$ cat config.mk
export PLATFORM = ihp-sg13g2
export DESIGN_NAME = forwarding_scoreboard
export DESIGN_NICKNAME = d
export VERILOG_FILES = /design/src/rtl/forwarding_scoreboard.sv
export SDC_FILE = /design/constraint.sdc
export NUM_CORES = 1
export LEC_CHECK = 0
export ABC_CLOCK_PERIOD_IN_PS = 5200
export BUFFER_PORTS_ARGS = -buffer_cell sg13g2_buf_4
export CAP_MARGIN = 0
export CORE_MARGIN = 20
export CORE_UTILIZATION = 45
export CTS_BUF_LIST = sg13g2_buf_8
export DETAILED_ROUTE_END_ITERATION = 16
export PLACE_DENSITY = 0.71
export SLEW_MARGIN = 20
export SYNTH_ARGS = -nofsm -noshare
export SYNTH_HDL_FRONTEND = slang
export SYNTH_SLANG_ARGS = --single-unit
$ cat constraint.sdc
create_clock -name clk -period 5.2 [get_ports clk]
set_input_delay 1.04 -clock clk [delete_from_list [all_inputs] [get_ports clk]]
set_output_delay 1.04 -clock clk [all_outputs]
set_load 0.01 [all_outputs]
$ cat src/rtl/forwarding_scoreboard.sv
// EX-stage operand forwarding with a per-register latency scoreboard.
// Picks the youngest matching forwarding stage per source and stalls when a producer is not ready yet.
module forwarding_scoreboard #(
    parameter int NUM_SRC    = 2,
    parameter int NUM_FWD    = 2,
    parameter int REG_ADDR_W = 5,
    parameter int XLEN       = 32,
    parameter int MAX_LAT    = 3,
    parameter int LAT_W      = $clog2(MAX_LAT + 1),
    parameter int CNT_W      = 32
) (
    input  logic                                   clk,
    input  logic                                   rst_n,
    input  logic                                   issue_valid,
    input  logic                                   flush,
    input  logic [NUM_SRC-1:0]                     src_used,
    input  logic [NUM_SRC*REG_ADDR_W-1:0]          src_addr,
    input  logic [NUM_SRC*XLEN-1:0]                rf_data,
    input  logic                                   issue_reg_write,
    input  logic [REG_ADDR_W-1:0]                  issue_rd_addr,
    input  logic [LAT_W-1:0]                       issue_latency,
    input  logic [NUM_FWD-1:0]                     fwd_valid,
    input  logic [NUM_FWD*REG_ADDR_W-1:0]          fwd_rd_addr,
    input  logic [NUM_FWD*XLEN-1:0]                fwd_data,
    output logic [NUM_SRC*$clog2(NUM_FWD+1)-1:0]   src_sel,
    output logic [NUM_SRC*XLEN-1:0]                src_data,
    output logic                                   stall,
    output logic [CNT_W-1:0]                       stall_count
);

    localparam int NREG  = 1 << REG_ADDR_W;
    localparam int SEL_W = $clog2(NUM_FWD + 1);

    logic [LAT_W-1:0] cnt_q [NREG];
    logic [LAT_W-1:0] cnt_d [NREG];
    logic [CNT_W-1:0] stall_count_q;
    logic [CNT_W-1:0] stall_count_d;
    logic             dep_hit;
    logic             accept;

    function automatic logic [CNT_W-1:0] sat_inc(input logic [CNT_W-1:0] v);
        return (&v) ? v : v + CNT_W'(1);
    endfunction

    // Oldest stage is scanned first so the youngest match overwrites it.
    always_comb begin
        src_sel  = '0;
        src_data = rf_data;
        for (int i = 0; i < NUM_SRC; i++) begin
            for (int k = NUM_FWD - 1; k >= 0; k--) begin
                if (fwd_valid[k]
                    && fwd_rd_addr[k*REG_ADDR_W +: REG_ADDR_W] == src_addr[i*REG_ADDR_W +: REG_ADDR_W]
                    && src_addr[i*REG_ADDR_W +: REG_ADDR_W] != '0) begin
                    src_sel[i*SEL_W +: SEL_W] = SEL_W'(k + 1);
                    src_data[i*XLEN +: XLEN]  = fwd_data[k*XLEN +: XLEN];
                end
            end
        end
    end

    always_comb begin
        dep_hit = 1'b0;
        for (int i = 0; i < NUM_SRC; i++) begin
            if (src_used[i] && src_addr[i*REG_ADDR_W +: REG_ADDR_W] != '0
                && cnt_q[src_addr[i*REG_ADDR_W +: REG_ADDR_W]] != '0) begin
                dep_hit = 1'b1;
            end
        end
    end

    assign stall  = issue_valid && !flush && dep_hit;
    assign accept = issue_valid && !flush && !stall;

    // A new writer replaces any older pending count for the same register.
    always_comb begin
        for (int r = 0; r < NREG; r++) begin
            cnt_d[r] = (cnt_q[r] != '0) ? cnt_q[r] - LAT_W'(1) : '0;
            if (r != 0 && accept && issue_reg_write && issue_rd_addr == REG_ADDR_W'(r)) begin
                cnt_d[r] = issue_latency;
            end
        end
        cnt_d[0] = '0;
    end

    always_comb begin
        stall_count_d = stall ? sat_inc(stall_count_q) : stall_count_q;
    end

    always_ff @(posedge clk) begin
        if (!rst_n) begin
            for (int r = 0; r < NREG; r++) begin
                cnt_q[r] <= '0;
            end
            stall_count_q <= '0;
        end else begin
            cnt_q         <= cnt_d;
            stall_count_q <= stall_count_d;
        end
    end

    assign stall_count = stall_count_q;

endmodule

# Word-level counts from Yosys, hierarchy flattened
# Index checks and enable logic that the tools add are counted.
dict set report word_totals {
  out_inout_bits 101
  register_bits 96
  in_bits 164
}
dict set report classes {
  muxes 78
  n_lt_le_gt_ge 2
  eq_ne 35
  n_reduce_logical 86
  n_addsub 32
  n_bitwise 3
}
# operator n
set ops {}
lappend ops {{2-to-1 mux 2 bit} 70}
lappend ops {{2-to-1 mux 32 bit} 4}
lappend ops {{equality test 5 bit, second input constant} 16}
lappend ops {{nonzero test 2 bit} 33}
lappend ops {{subtractor 2 x 1 -> 2 bit, second input constant} 31}
lappend ops {{logical AND 1 bit} 47}
lappend ops {{equality test 5 x 4 -> 1 bit, second input constant} 8}
lappend ops {{adder 32 x 1 -> 32 bit, second input constant} 1}
lappend ops {{AND reduction 32 bit} 1}
lappend ops {{binary-select mux 2 bit (select 5 bit)} 2}
lappend ops {{equality test 5 x 3 -> 1 bit, second input constant} 4}
lappend ops {{equality test 5 bit} 4}
lappend ops {{greater-or-equal comparator 6 bit, second input constant} 2}
lappend ops {{inverter 5 -> 6 bit} 2}
lappend ops {{equality test 5 x 2 -> 1 bit, second input constant} 2}
lappend ops {{nonzero test 5 bit} 2}
lappend ops {{equality test 5 x 1 -> 1 bit, second input constant} 1}
lappend ops {{zero test 1 bit} 2}
lappend ops {{2-to-1 mux 1 bit} 2}
lappend ops {{AND reduction 2 bit} 1}
lappend ops {{inverter 1 bit} 1}

# Depth between registers and ports, before layout
# Gate-level depths: netlist of the first run.
dict set report logic_depth {
  ltp_word 14
  mapped_depth 14
}

# Worst setup path after synthesis of the first run
# No wires, ideal clock.
dict set report synth_timing {
  kind {input port to output port}
  from {input port src_addr[6]}
  to {output port src_data[34]}
  path_stages 12
  arrival_ps 2251
  n_path_buf 5
  required_ps 4160
  path_slack_ps 1909
  path_cell_list {buf_4 -> buf_4 -> nor4_1 -> nor3_1 -> a21oi_1 -> nor4_1 -> and3_1 -> buf_1 -> buf_2 -> buf_2 -> a21oi_1 -> o21ai_1}
}
dict set report synth_between {
  elab_chain_len 5
  elab_cells_between_ends 9
  cone_classes {eq/ne (2); mux (2); reduce/logical (5)}
}
# item line_no
set synth_rtl {}
lappend synth_rtl {{start, declared} 17} ;# input logic [NUM_SRC*REG_ADDR_W-1:0] src_addr,
lappend synth_rtl {{equality test 5 bit} 52} ;# && fwd_rd_addr[k*REG_ADDR_W +: REG_ADDR_W] == src_addr[i*REG_ADDR_W +: REG_ADDR_W]
lappend synth_rtl {{logical AND 1 bit} 52}
lappend synth_rtl {{logical AND 1 bit} 53} ;# && src_addr[i*REG_ADDR_W +: REG_ADDR_W] != '0) begin
lappend synth_rtl {{2-to-1 mux 32 bit} 51} ;# if (fwd_valid[k]
lappend synth_rtl {{2-to-1 mux 32 bit (*)} 51}
lappend synth_rtl {{end, declared} 26} ;# output logic [NUM_SRC*XLEN-1:0] src_data,
# Mark *: on every way between the ends. The rest lies on a longest branch, timed or not.

# Final worst setup path of the first run
dict set report layout_timing {
  from {input port src_addr[0]}
  to {output port src_data[25]}
}
# The elaborated chain is that of the path after synthesis.

==> metrics.cfg, run 1 <==
[placement]
dpl_cell_area_um2=17900
dp_hpwl_mm=31.4
portBuffers=264
finalWeightedCongestion=0.578

[critical_path]
crit_type=input pin to output pin
r2r_end=stall_count[29]
cp_slowest_cell=nand4_1
ff2ff_path_depth=11
crit_path_frequent_cell=buf_1
cp_cell_sequence=buf_4, buf_1, nor2_1, a21oi_1, mux2_1, nand4_1, buf_1, buf_1, mux2_1, buf_4
max_stage_delay_ns=0.52
cp_max_fo=8
crit_family=buffers and inverters
rrSetupSlack_ns=2.94
crit_arrival_ns=2.87
critPathLaunchType=input pin
critPathCaptureType=output pin
r2r-start=cnt_q[23]
worstPathRequired_ns=4.16
cp_num_buf_inv=5

[cells_and_area]
area_growth_pct=34.4
drive_above_1_share=0.237
antenna_cells=0
fin_nets=1432
fillCellCount=1569
design_area_um2=18300

[drt]
first_iter_violations=390
wl_metal4_um=863
vias=7309
ant_nets=0
avgViaCountPerCell=5.76
finalWirelength_mm=36.6
drc=0
first_pass_iters=5
wire_per_inst_um=28.9
dr_wl_metal3_mm=19.0
wl_metal2_mm=16.6

[clock_network]
clock_latency_ns=0.24
post-cts-setup-buffers=0
h-tree-depth=4
cts_inserted_buffers=17
root_buffer=buf_8
hold_buffers=0
cts_tree=done
clk_pin_slew_ns=0.03
ctsResizeCount=0
clock-sinks=94
clk_path_buf_depth=2

[hold_path]
holdCritStartpoint=stall_count[30]
hold_class=flip-flop to flip-flop
holdPathEnd=stall_count[30]
whs_path_depth=2

[grt]
grt_use_total=0.103
grt_pass1_wl_mm=53.4
antenna_found_initial=0
grt_pass1_vias=7416
grt_max_degree=17
grt-ovfl-total=0

[outcome]
status=finished with violations
violations=max-fanout violations

[synthesis]
yosysTopAreaCellShare=0.338
synth.avg_cell_area_um2=15.2
ys_types=38
ys_seq_area_frac=0.338
synthTopCellsByArea=dfrbpq_1 (34%), mux2_1 (20%), nor3_1 (4.1%)
ys_warn_count=1
synth.cell_area_um2=13600
ys_ff_latch=94
synth_cells=895
yosysTopAreaCell=dfrbpq_1

[timing]
drv_fanout=1
rsz0062_at_grt=no
maxSlewViolCount=0
finalCritPeriodShare=0.752
relSlewSlack=0.752
fmax_mhz=256
skew_ns=0.0143
setup_viol=0
hold_viol_final=0
finalSetupTns_ns=0
min_period_ns=3.91
worstMarginPinSlew_ns=0.622

[floorplan]
boundaryPins=265
rows=45
start_util=0.461
core_um2=29600
die_height_um=214
die_area_um2=45800
fp.dieW_um=214
taps=0

[power_and_ir_drop]
vdd_drop_max_mv=2.28
powerDensity_nw_per_um2=90.5
leakage_nw=819

[flow_run]
drv_cap=0

==> power by group <==
part | internal (mW) | total, mW | switching [mW]
logic | 0.143 | 0.263 | 0.120
clock network | 0.239 | 0.416 | 0.176
registers | 0.979 | 0.980 | 0.000634
==> state kept, by name, summed over array words and instances (netlist names) <==
name,count
cnt_q,62
stall_count,32
==> Yosys cell counts (all sizes together) <==
cell type,n
nor3,76
tiehi,1
nor2b,45
dlygate4sd2,1
xnor2,4
nand2b,8
mux4,8
inv,52
a221oi,5
nor4,8
nor2,74
nand4,19
nand2,51
buf,76
a22oi,7
a21o,1
or4,2
mux2,150
nand3b,1
and4,7
and3,34
or3,13
or2,6
and2,24
o21ai,55
a21oi,51
nand3,10
xor2,12
dfrbpq,94
==> through the flow <==
step	util	power (mW)	std cells	hold WS [ns]	setup slack, ns
5_1_grt	0.620	1.71	1268	0.376	1.12
6_report	0.620	1.66	1268	0.336	1.29
3_3_place_gp	0.606	1.25	1249	0.311	1.31
2_1_floorplan	-	1.11	988	0.309	1.91
4_1_cts	0.620	1.66	1268	0.340	1.30
3_5_place_dp	0.606	1.25	1249	0.325	1.31
==> cell families (layout without fill, tap and decap cells) <==
group	count (synthesis)	count (layout)	share of synthesized area
and+or+nand+nor	378	378	0.264
muxes	158	158	0.222
buffers and inverters	129	409	0.0766
AOI/OAI and AO/OA	119	119	0.0823
DFF	94	94	0.338
xor gates and xnor gates	16	16	0.0170
other	1	94	0.000532
==> how the worst max path moves through the flow <==
| stage | start | end | depth (start not counted) |
|---|---|---|---|
| 5_1_grt | src_addr[5] | src_data[52] | 13 |
| 2_1_floorplan | src_addr[6] | src_data[34] | 12 |
| 6_report | src_addr[0] | src_data[25] | 10 |
| 4_1_cts | src_addr[0] | src_data[25] | 10 |
| 3_5_place_dp | src_addr[0] | src_data[25] | 10 |
| 3_3_place_gp | src_addr[0] | src_data[24] | 10 |
==> tightest hold or removal path, stage by stage (launching register included) <==
cell,delay (ns)
dfrbpq_1,0.20
inv_1,0.05
a21oi_1,0.06
==> routing by layer <==
layer,global-route usage,up-vias,part of all wire
Metal5,0.000997,-,0.0034
Metal4,0.00146,8,0.024
Metal3,0.187,150,0.52
Metal2,0.227,3303,0.45
Metal1,-,3848,-
==> placed cells by master, fill, tap and decap left out, types with 44 or more instances in the layout <==
cell	synthesis	layout
a21oi_1	51	51
buf_1	43	74
buf_4	9	264
dfrbpq_1	94	94
inv_1	52	54
mux2_1	150	150
nand2_1	50	50
nor2_1	73	73
nor2b_1	44	44
nor3_1	62	62
o21ai_1	55	55
tiehi	1	94
==> cell type report <==
type,count,area [um2],area share
clock buffer,17,401,0.0219
timing repair buffer,338,4370,0.238
multi-input combinational,671,7980,0.435
clock inverter,2,10.9,0.000594
sequential,94,4600,0.251
inverter,52,283,0.0154
tie,94,682,0.0372
Note: power is estimated with default switching activity, not from simulation.
==> run 2: changes to the inputs <==
--- a/config.mk
+++ b/config.mk
@@ -5,7 +5,7 @@
 export SDC_FILE = /design/constraint.sdc
 export NUM_CORES = 1
 export LEC_CHECK = 0
-export ABC_CLOCK_PERIOD_IN_PS = 5200
+export ABC_CLOCK_PERIOD_IN_PS = 4000
 export BUFFER_PORTS_ARGS = -buffer_cell sg13g2_buf_4
 export CAP_MARGIN = 0
 export CORE_MARGIN = 20
==> constraint.sdc (replaced) <==
create_clock -name clk -period 4 [get_ports clk]
set_input_delay 0.8 -clock clk [delete_from_list [all_inputs] [get_ports clk]]
set_output_delay 0.8 -clock clk [all_outputs]
set_load 0.01 [all_outputs]
==> run 2 against run 1 <==
Net effect:
- clock power rose by 31%
- the run still ends with max-fanout violations unresolved
- die area did not move
- clock skew fell by 0.0081 ns
- critical path depth rose by 1
- utilization rose by 0.20 points
==> metrics.cfg, run 2 (synthesis gave the netlist of run 1 again) <==
[outcome]
status=finished with violations  ; unchanged
violations=max-fanout violations  ; unchanged

[hold_path]
hold_class=flip-flop to flip-flop  ; unchanged

[floorplan]
fp.dieW_um=214  ; unchanged
boundaryPins=265  ; unchanged
die_height_um=214  ; unchanged
die_area_um2=45800  ; unchanged
core_um2=29600  ; unchanged
start_util=0.461  ; unchanged
rows=45  ; unchanged
taps=0  ; unchanged

[drt]
vias=7229  ; was 7309
drc=0  ; unchanged
first_iter_violations=434  ; was 390
wl_metal2_mm=17.0  ; was 16.6 mm
wire_per_inst_um=29.0  ; was 28.9 um
wl_metal4_um=549  ; was 863 um
ant_nets=0  ; unchanged
dr_wl_metal3_mm=19.3  ; was 19.0 mm
finalWirelength_mm=37.0  ; was 36.6 mm
avgViaCountPerCell=5.67  ; was 5.76
first_pass_iters=4  ; was 5

[cells_and_area]
seq_area_um2=4600  ; unchanged
fin_nets=1440  ; was 1432
final_cell_mix=buf_4 (264), mux2_1 (150), dfrbpq_1 (94), tiehi (94), buf_1 (82)  ; was buf_4 (264), mux2_1 (150), dfrbpq_1 (94), tiehi (94), buf_1 (74)
area_growth_pct=34.8  ; was 34.4%
multi_input_area_um2=7980  ; unchanged
layout_commonest_cell=buf_4  ; unchanged
largest_register=cnt_q  ; unchanged
antenna_cells=0  ; unchanged
drive_above_1_share=0.235  ; was 0.237
largest_register_ffs=62  ; unchanged
fillCellCount=1550  ; was 1569

[grt]
grt_max_degree=17  ; unchanged
grt_use_total=0.104  ; was 0.103
grt-ovfl-total=0  ; unchanged
grt_pass1_vias=7278  ; was 7416
grt_pass1_wl_mm=53.6  ; was 53.4 mm
antenna_found_initial=0  ; unchanged

[critical_path]
critPathCaptureType=output pin  ; unchanged
crit_type=input pin to output pin  ; unchanged
crit_family=buffers and inverters  ; unchanged
cp_cell_sequence=buf_4, buf_1, buf_1, mux4_1, a22oi_1, and4_1, a21o_1, o21ai_1, buf_1, inv_1, buf_4  ; was buf_4, buf_1, nor2_1, a21oi_1, mux2_1, nand4_1, buf_1, buf_1, mux2_1, buf_4
cp_slowest_cell=mux4_1  ; was nand4_1
crit_arrival_ns=2.45  ; was 2.87 ns
critPathLaunchType=input pin  ; unchanged
worstPathRequired_ns=3.20  ; was 4.16 ns
cp_max_fo=8  ; unchanged
crit_path_frequent_cell=buf_1  ; unchanged
max_stage_delay_ns=0.29  ; was 0.52 ns
cp_num_buf_inv=6  ; was 5

[timing]
skew_ns=0.00623  ; was 0.0143 ns
worstMarginPinSlew_ns=0.450  ; was 0.622 ns
min_period_ns=3.25
fmax_mhz=308
finalSetupTns_ns=0  ; unchanged
relSlewSlack=0.821  ; was 0.752
drv_fanout=1  ; unchanged
rsz0062_at_grt=no  ; unchanged
maxSlewViolCount=0  ; unchanged
hold_viol_final=0  ; unchanged
setup_viol=0  ; unchanged
finalCritPeriodShare=0.812

[clock_network]
post-cts-setup-buffers=0  ; unchanged
ctsResizeCount=0  ; unchanged
root_buffer=buf_8  ; unchanged
clock_latency_ns=0.23  ; was 0.24 ns
clock-sinks=94  ; unchanged
hold_buffers=0  ; unchanged
cts_inserted_buffers=17  ; unchanged
clk_pin_slew_ns=0.03  ; about the same
cts_tree=done  ; unchanged
clk_path_buf_depth=2  ; unchanged
h-tree-depth=4  ; unchanged

[power_and_ir_drop]
power.total_mw=2.16  ; was 1.66 mW
powerDensity_nw_per_um2=117  ; was 90.5 nW/um2
leakage_nw=822  ; was 819 nW
vdd_drop_max_mv=1.85  ; was 2.28 mV

[placement]
dp_hpwl_mm=31.6  ; was 31.4 mm
portBuffers=264  ; unchanged
finalWeightedCongestion=0.590  ; was 0.578

[flow_run]
drv_cap=0  ; unchanged

[run 2: changes by cell type in the layout (fill, tap and decap cells not counted)]
cell / previous run / this run
buf_1: 74 / 82
[run 2: area by class of cell]
class / count / share of cell area
Clock inverter: 2 / 0.000592
Clock buffer: 17 / 0.0218
Sequential cell: 94 / 0.250
Tie cell: 94 / 0.0371
Multi-Input combinational cell: 671 / 0.434
Timing Repair Buffer: 346 / 0.241
Inverter: 52 / 0.0154
[run 2: power breakdown]
part	total (mW)	switching, mW	internal [mW]
Clock	0.544	0.232	0.311
Combinational	0.342	0.156	0.186
Sequential	1.27	0.000812	1.27
Total	2.16	0.389	1.77
[run 2: final timing paths]
path	slack, ns	cells past startpoint	startpoint	to
min	0.31	2	stall_count[30]	stall_count[30]
max	0.75	11	src_addr[6]	stall
max reg2reg	1.90	10	stall_count[2]	stall_count[14]
min reg2reg	0.31	2	stall_count[30]	stall_count[30]
[run 2: metal layers]
metal / up-vias / global-route usage / part of all wire
Metal2: 3249 / 0.234 / 0.46
Metal3: 105 / 0.185 / 0.52
Metal5: - / 0.00123 / 0.0035
Metal4: 6 / 0.000195 / 0.015
Metal1: 3869 / - / -
[run 2: through the flow]
stage          area [um2]  hold slack (ns)  worst slack, ns  cells  utilization
6_report            18400            0.314            0.751   1276        0.622
5_1_grt             18400            0.357            0.598   1276        0.622
4_1_cts             18400            0.323            0.759   1276        0.622
3_5_place_dp        18000            0.313            0.763   1257        0.608
3_3_place_gp        18000            0.311            0.817   1257        0.608
2_1_floorplan       14300            0.309             1.19    988            -
[run 2: worst min-delay path: stages (launching register included)]
cell,delay [ns]
dfrbpq_1,0.19
inv_1,0.04
a21oi_1,0.05
